[src/rtl/activation_if.sv]
// Channel bundle between an activation stage and its neighbours.
// The argument and propagate channels face the upstream `node`. The result
// and error channels face the next layer.
interface activation_if;
  // Forward input: pre-activation from node's result channel
  logic        argument_valid;
  logic [15:0] argument_data;
  logic        argument_ready;
  // Forward output: 8-bit activation
  logic        result_valid;
  logic [7:0]  result_data;
  logic        result_ready;
  // Backward input: error returned by the next layer
  logic        error_valid;
  logic [15:0] error_data;
  logic        error_ready;
  // Backward output: gated error toward node's error input
  logic        propagate_valid;
  logic [15:0] propagate_data;
  logic        propagate_ready;

  // Activation stage side
  modport slave (
    input  argument_valid, argument_data,
    output argument_ready,
    output result_valid, result_data,
    input  result_ready,
    input  error_valid, error_data,
    output error_ready,
    output propagate_valid, propagate_data,
    input  propagate_ready
  );

  // Environment side (node upstream, next layer downstream)
  modport master (
    output argument_valid, argument_data,
    input  argument_ready,
    input  result_valid, result_data,
    output result_ready,
    output error_valid, error_data,
    input  error_ready,
    input  propagate_valid, propagate_data,
    output propagate_ready
  );
endinterface

[src/rtl/activation.sv]
// Hard-saturating ReLU activation stage with a backward error gate.
// Forward pass: the 16-bit signed pre-activation (8 fractional bits) is
// clipped to 0..255 and emitted as an 8-bit activation.
// Backward pass (training only): the returned error passes unchanged where
// the function is linear. Where it is clipped, the error becomes zero, or a
// leaked arithmetic shift when LEAK > 0.
// Only one transaction is in flight. The ready and valid outputs are decoded
// from the state register, so no output depends combinationally on an input
// ready.
module activation #(
  parameter int LEAK = 0
) (
  input  logic        clock,
  input  logic        reset,
  input  logic        train,
  activation_if.slave bus
);

  typedef enum logic [1:0] {
    ARG = 2'd0,  // waiting for a pre-activation
    RES = 2'd1,  // presenting the activation
    ERR = 2'd2,  // waiting for the returned error (training)
    FBK = 2'd3   // presenting the gated error to node
  } state_e;

  state_e             state_q, state_d;
  logic signed [15:0] x_q, x_d;       // stored pre-activation
  logic               d_q, d_d;       // 1 = linear region, derivative is one
  logic        [15:0] prop_q, prop_d; // registered gated error

  logic               arg_hs, res_hs, err_hs, prop_hs;
  logic signed [15:0] arg_x;
  logic               arg_linear;
  logic        [7:0]  y;
  logic signed [15:0] err_e;
  logic signed [15:0] err_leaked;
  logic        [15:0] err_gated;

  // Handshake decode. Ready is a function of the state alone.
  always_comb begin
    bus.argument_ready  = (state_q == ARG);
    bus.error_ready     = (state_q == ERR);
    bus.result_valid    = (state_q == RES);
    bus.propagate_valid = (state_q == FBK);
    arg_hs  = bus.argument_valid  & bus.argument_ready;
    res_hs  = bus.result_valid    & bus.result_ready;
    err_hs  = bus.error_valid     & bus.error_ready;
    prop_hs = bus.propagate_valid & bus.propagate_ready;
  end

  // Derivative of the incoming argument. Both clip edges (0 and 255) count
  // as clipped, so the linear region is the open interval.
  always_comb begin
    arg_x      = $signed(bus.argument_data);
    arg_linear = (arg_x > 16'sd0) && (arg_x < 16'sd255);
  end

  // Forward function on the stored x. Because x_q holds after the result
  // handshake, result_data keeps its last value without a separate register.
  always_comb begin
    if (x_q <= 16'sd0)
      y = 8'd0;
    else if (x_q >= 16'sd255)
      y = 8'd255;
    else
      y = x_q[7:0];
    bus.result_data = y;
  end

  // Backward gate. The shift is arithmetic and does not saturate, so a
  // negative error stays negative.
  always_comb begin
    err_e      = $signed(bus.error_data);
    err_leaked = err_e >>> LEAK;
    if (d_q)
      err_gated = err_e;
    else if (LEAK == 0)
      err_gated = 16'd0;
    else
      err_gated = err_leaked;
  end

  assign bus.propagate_data = prop_q;

  // Next-state and datapath updates. Every register holds by default and
  // changes only on its own channel's handshake.
  always_comb begin
    state_d = state_q;
    x_d     = x_q;
    d_d     = d_q;
    prop_d  = prop_q;
    unique case (state_q)
      ARG: begin
        if (arg_hs) begin
          x_d     = arg_x;
          d_d     = arg_linear;
          state_d = RES;
        end
      end
      RES: begin
        // train is sampled only here; changes at other times have no effect
        if (res_hs)
          state_d = train ? ERR : ARG;
      end
      ERR: begin
        if (err_hs) begin
          prop_d  = err_gated;
          state_d = FBK;
        end
      end
      FBK: begin
        if (prop_hs)
          state_d = ARG;
      end
      default: state_d = ARG;
    endcase
  end

  // State and data registers. Reset abandons any transaction in flight.
  always_ff @(posedge clock) begin
    if (reset) begin
      state_q <= ARG;
      x_q     <= '0;
      d_q     <= 1'b0;
      prop_q  <= '0;
    end else begin
      state_q <= state_d;
      x_q     <= x_d;
      d_q     <= d_d;
      prop_q  <= prop_d;
    end
  end

  // A state register holding an unknown value is a fatal error.
  state_known_a: assert property (@(posedge clock) disable iff (reset)
                                  !$isunknown(state_q))
    else $fatal(1, "activation: illegal state encoding");

endmodule
[src/flat_wrapper.sv]
// flat-port wrapper written by rule: the top's interface ports become plain ports
module activation_flat 
#(
  parameter int LEAK = 0
)
  (clock, reset, train, bus_argument_valid, bus_argument_data, bus_argument_ready, bus_result_valid, bus_result_data, bus_result_ready, bus_error_valid, bus_error_data, bus_error_ready, bus_propagate_valid, bus_propagate_data, bus_propagate_ready);
  activation_if bus_i ();
  input  logic clock;
  input  logic reset;
  input  logic train;
  input wire logic [$bits(bus_i.argument_valid)-1:0] bus_argument_valid;
  input wire logic [$bits(bus_i.argument_data)-1:0] bus_argument_data;
  output wire logic [$bits(bus_i.argument_ready)-1:0] bus_argument_ready;
  output wire logic [$bits(bus_i.result_valid)-1:0] bus_result_valid;
  output wire logic [$bits(bus_i.result_data)-1:0] bus_result_data;
  input wire logic [$bits(bus_i.result_ready)-1:0] bus_result_ready;
  input wire logic [$bits(bus_i.error_valid)-1:0] bus_error_valid;
  input wire logic [$bits(bus_i.error_data)-1:0] bus_error_data;
  output wire logic [$bits(bus_i.error_ready)-1:0] bus_error_ready;
  output wire logic [$bits(bus_i.propagate_valid)-1:0] bus_propagate_valid;
  output wire logic [$bits(bus_i.propagate_data)-1:0] bus_propagate_data;
  input wire logic [$bits(bus_i.propagate_ready)-1:0] bus_propagate_ready;
  assign bus_i.argument_valid = bus_argument_valid;
  assign bus_i.argument_data = bus_argument_data;
  assign bus_argument_ready = bus_i.argument_ready;
  assign bus_result_valid = bus_i.result_valid;
  assign bus_result_data = bus_i.result_data;
  assign bus_i.result_ready = bus_result_ready;
  assign bus_i.error_valid = bus_error_valid;
  assign bus_i.error_data = bus_error_data;
  assign bus_error_ready = bus_i.error_ready;
  assign bus_propagate_valid = bus_i.propagate_valid;
  assign bus_propagate_data = bus_i.propagate_data;
  assign bus_i.propagate_ready = bus_propagate_ready;
  activation #(.LEAK(LEAK)) u_core (.clock(clock), .reset(reset), .train(train), .bus(bus_i));
endmodule
[config.mk]
export PLATFORM = asap7
export DESIGN_NAME = activation_flat
export DESIGN_NICKNAME = d
export VERILOG_FILES = /design/src/rtl/activation_if.sv /design/src/rtl/activation.sv /design/src/flat_wrapper.sv
export SDC_FILE = /design/constraint.sdc
export NUM_CORES = 1
export LEC_CHECK = 0
export ABC_AREA = 1
export BUFFER_PORTS_ARGS = -buffer_cell BUFx2_ASAP7_75t_R
export CELL_PAD_IN_SITES_DETAIL_PLACEMENT = 1
export CELL_PAD_IN_SITES_GLOBAL_PLACEMENT = 1
export CORE_UTILIZATION = 40
export CORNER = BC
export CTS_CLUSTER_DIAMETER = 20
export DETAILED_ROUTE_END_ITERATION = 7
export GPL_ROUTABILITY_DRIVEN = 0
export PLACE_DENSITY = 0.89
export SYNTH_ARGS = -nofsm -noshare
export SYNTH_HDL_FRONTEND = slang
export SYNTH_SLANG_ARGS = --single-unit
[constraint.sdc]
# times in ps, capacitances in fF
create_clock -name clock -period 200 [get_ports clock]
set_input_delay 40 -clock clock [delete_from_list [all_inputs] [get_ports clock]]
set_output_delay 40 -clock clock [all_outputs]
set_load 5 [all_outputs]
Word-level counts from Yosys, hierarchy flattened
Index checks and enable logic that the tools add are counted.
{"block": "totals", "ff_bits": 35, "inputBits": 39, "output_inout_bits": 28, "elab_cells": 33}
{"block": "classes", "n_lt_le_gt_ge": 4, "eq_ne": 7, "n_mux": 9, "n_bitwise": 4, "reduce_logical": 5}
{"op": "greater-or-equal comparator 16 x 9 -> 1 bit (second input constant)", "count": 1}
{"op": "greater-than comparator 16 x 1 -> 1 bit (second input constant)", "count": 1}
{"op": "less-or-equal comparator 16 x 1 -> 1 bit (second input constant)", "count": 1}
{"op": "less-than comparator 16 x 9 -> 1 bit (second input constant)", "count": 1}
{"op": "two-way mux 16 bit", "count": 1}
{"op": "two-way mux 8 bit", "count": 2}
{"op": "two-way mux 2 bit", "count": 5}
{"op": "inequality test 2 x 1 -> 1 bit (second input constant)", "count": 4}
{"op": "one-hot mux 2 bit (4 select lines)", "count": 1}
{"op": "bitwise AND 1 bit", "count": 4}
{"op": "== test 2 bit (second input constant)", "count": 2}
{"op": "AND reduction 2 bit", "count": 2}
{"op": "AND reduction 4 bit", "count": 1}
{"op": "== test 2 x 1 -> 1 bit (second input constant)", "count": 1}
{"op": "logical NOT 2 bit", "count": 1}
{"op": "logical AND 1 bit", "count": 1}

Longest topological paths before layout
{"block": "logic_depth", "depth_word": 4, "mapped_depth": 7, "ltp_nobuf": 7}

Worst setup path after synthesis
No wires, ideal clock.
{"block": "synth_path", "path_kind": "reg-to-output", "startpoint": "reg u_core.x_q[10]", "endpoint": "out bus_result_data[0]", "arrival_ps": 152.5, "required_time_ps": 160.0, "setup_slack_ps": 7.5, "path_stages_with_launch": 5, "path_buffers": 0, "path_cell_list": "DFFHQNx1 -> AND4x2 -> NAND2x2 -> OAI21x1 -> NOR2x1"}
{"block": "synth_via", "elab_chain_cells": 3, "elab_cells_between_ends": 4, "classes_between": "order compare: 2; mux: 2"}
{"item": "start, declared", "line": "activation.sv:27", "text": "logic signed [15:0] x_q, x_d;"}
{"item": "start signal, assigned", "line": "activation.sv:123", "text": "x_q <= '0;"}
{"item": "start signal, assigned", "line": "activation.sv:128", "text": "x_q <= x_d;"}
{"item": "greater-or-equal comparator 16 x 9 -> 1 bit", "line": "activation.sv:63", "text": "else if (x_q >= 16'sd255)"}
{"item": "two-way mux 8 bit", "line": "activation.sv:63"}
{"item": "two-way mux 8 bit *", "line": "activation.sv:61", "text": "if (x_q <= 16'sd0)"}
{"item": "end, declared", "line": "flat_wrapper.sv:15", "text": "output wire logic [$bits(bus_i.result_data)-1:0] bus_result_data;"}
Mark *: on every way between the ends. The rest lies on a longest branch, timed or not.

Final worst setup path
{"block": "layout_path", "startpoint": "reg u_core.x_q[13]", "endpoint": "out bus_result_data[2]"}
Same word-level chain as after synthesis.

==> results.md <==
- The post-synthesis cell count is 232.
- The total power after layout is 0.671 mW.
- The insertion delay to the later sink of the worst-skew pair is 36 ps.
- Setup repair after global routing could not meet its margin everywhere.
- The number of sinks on the clock net is 35.
- The post-synthesis instance area is 28.2 µm².
- The power per cell area is 18,900 nW/µm².
- The CTS tree is done.
- The initial utilization of the core area, before any placement, comes to 0.418.
- Clock skew on the completed layout was measured at 2.64 ps.
- IR analysis of the VDD net gives a maximum drop of 3.42 mV.
- The number of failing hold endpoints at the final stage is 0.
- The checks that failed: setup timing.
- The aggregate global-route resource usage is 0.0647.
- The floorplan step defined a die boundary enclosing 108 µm².
- The worst relative slew slack is 0.727.
- The vertical extent of the die is 10.4 µm.
- In the layout the commonest cells are BUFx2 (64), NAND2x1 (37), DFFHQNx1 (34).
- In this run the deepest clock path goes through 2 buffers.
- The largest fanout of any net on the critical path is 8.
- The share of the core filled with cells in the final layout is 0.526.
- The largest individual stage delay along the critical path comes from the cell DFFHQNx1.
- The share of layout cells above drive strength 1 is 0.400.
- Counting flops and latches in the post-synthesis netlist gives 35.
- The leakage power summed over all cells is 21.6 nW.
- The clock input transition at the sequential cells of the worst setup and hold paths is 21 ps.
- The net count of the finished layout is 345.
- Among the stages of the critical path, the cell type that occurs most often is NOR3x1.
- The total via count in the routed design is 2,074.
- Counting the buffers created by CTS gives 5.
- The largest incremental delay on the critical path is 42 ps.
- The sum of negative setup slack is -148 ps.
- The critical path goes through NAND2x1, NOR3x1, NAND2x2, BUFx6f, NOR3x1, NOR2x1, BUFx3.
- The final setup violation count is 8.
- After synthesis, the mean cell area works out to 0.121 µm².
- The most common cell after layout, fill and taps aside is BUFx2.
- After floorplanning, the core was sized to cover 67.4 µm².
- CTS built an H-tree with a depth of 2.
- The flow ran to the end, but the final reports show violations.
- Before CTS, the worst setup slack after placement is 9.96 ps.
- The path type of the worst min-delay path is primary input to register.
- The floorplan has 30 rows.
- In the finished design, the share of the clock period the worst path needs comes to 1.10.
- The CTS root buffer is BUFx2.
- The total instance count after detailed placement is 352.
- The critical setup path kind is register to primary output.
- The synthesized netlist contains 25 unique library cells.
- The worst-case hold slack is 11.9 ps.
- The minimum clock period is 219 ps.
- The fmax is 4.56 GHz.
- Data on the critical path arrives at its endpoint at 179 ps.
- The number of global-route vias before repair is 2,230.
- In the routed design, unresolved DRC markers number 0.
- Across the run, the number of max-cap violations was 0.
- Summing all placed instances gives a cell area of 34.1 µm².
- For this block, the routed nets add up to 547 µm of wire.
- Detailed routing placed a total of 271 µm of wire on M3.
- The die is 10.4 µm wide.
- Global routing finished with a remaining overflow of 0.
- STA classifies the critical path endpoint as a primary output.
- The count of buffers added on input and output ports is 66.
- After detailed routing, the average wire length per cell comes to 1.50 µm.
- The number of antenna diodes is 0.
- Before antenna repair, the detailed router went through 4 iterations.
- In the final routing, the length of wire on M2 measures 195 µm.
- The count of yosys warnings during synthesis is 1.
- Wire segments on M4 add up to 35 µm in the final route.
- The total of hold buffers inserted after clock tree synthesis is 0.
- The post-route cell area is 35.4 µm².
- The critical path required time is 160 ps.
- The wire-length estimate of the detail-placed layout is 440 µm.
- The launching element type of the critical path is a register.
- Synthesis produced a netlist with a net count of 271.
- In the routed layout, each cell is associated on average with a via count of 5.68.
- The final worst setup slack is -19.5 ps.
- The count of pins over their slew limit was 0.
- Entering global routing, the biggest net connects 33 pins.
- Of the synthesized area, sequential elements account for 0.363.
- The actual slew at the worst max-slew pin is 87.4 ps.
- The number of violations reported at the end of detailed-routing iteration 0 is 25.
- The first-pass GRT wire length is 929 µm.
- In this run the remaining antenna-violating nets after routing total 0.
- The finished layout holds 365 standard cells, fillers aside.
- 67 I/O pins were placed.
- Relative to the synthesized area, the layout overhead comes to 25.8%.
==> routing by layer <==
layer	track usage	part of all wire
M2	0.120	0.36
M3	0.135	0.50
M4	0.0234	0.064
M5	0.0364	0.080
M6	0	0
M7	0	0
==> synth_stat cells, drive strengths merged <==
master / count / area share
NOR3: 8 / 0.046
DFFHQN: 35 / 0.36
AOI21: 3 / 0.012
BUF: 10 / 0.038
INV: 35 / 0.056
AOI22: 1 / 0.0052
AND2: 3 / 0.011
NAND3: 4 / 0.023
AO21: 17 / 0.053
AND4: 3 / 0.011
OA211: 6 / 0.025
AND3: 16 / 0.050
AOI211: 1 / 0.0062
OAI21: 2 / 0.0083
NAND2: 40 / 0.13
OA21: 20 / 0.073
NOR2: 28 / 0.089
==> layout make-up <==
| type | count | area, µm² |
|---|---|---|
| clock buffers | 6 | 0.437 |
| fillers | 521 | 31.9 |
| inverters | 35 | 1.60 |
| multi-input cells | 152 | 15.3 |
| flip-flops and latches | 35 | 10.2 |
| well taps | 60 | 1.75 |
| repair buffers | 77 | 6.07 |
==> critical path, delay by kind of cell, from the launching register on <==
family                 cells  cell delay, ps
AND/OR/NAND/NOR            5              63
flip-flops                 1              42
buffers and inverters      2              36
==> flip-flops by register name, summed over array words and instances (netlist names) <==
signal / flops
u_core.bus.propagate_data: 16
u_core.d_q: 1
u_core.state_q: 2
u_core.x_q: 16
==> cell families (layout without fill, tap and decap cells) <==
group,Yosys count,count (layout),synth area share
and+or+nand+nor,102,102,0.360
AOI/OAI and AO/OA,50,50,0.182
buffers and inverters,45,118,0.0948
DFF,35,35,0.363
==> final timing paths <==
kind                                                                  from                                          to  slack (ps)  cells after the start
worst max register to register              u_core.state_q[0]$_SDFFE_PP0P_                  u_core.x_q[2]$_SDFFE_PP0P_          25                      4
worst max-delay path                           u_core.x_q[13]$_SDFFE_PP0P_                          bus_result_data[2]         -19                      7
worst min register to register  u_core.bus.propagate_data[15]$_SDFFE_PP0P_  u_core.bus.propagate_data[15]$_SDFFE_PP0P_          46                      2
worst min-delay path                                                 reset                     u_core.d_q$_SDFFE_PP0P_          12                      2
==> where the power goes <==
| part | switching (mW) | internal [mW] | leakage [nW] |
|---|---|---|---|
| clock | 0.0778 | 0.0403 | 0.261 |
| sequential | 0.0158 | 0.291 | 5.74 |
| combinational | 0.137 | 0.110 | 15.6 |
| total | 0.230 | 0.441 | 21.6 |
==> repair_timing <==
action                                  4_1_cts  5_1_grt
endpoints found under the setup margin        9        8
pin swaps                                     3        0
setup buffers                                 5        2
gates resized for setup                      10        1
Note: power is estimated with default switching activity, not from simulation.
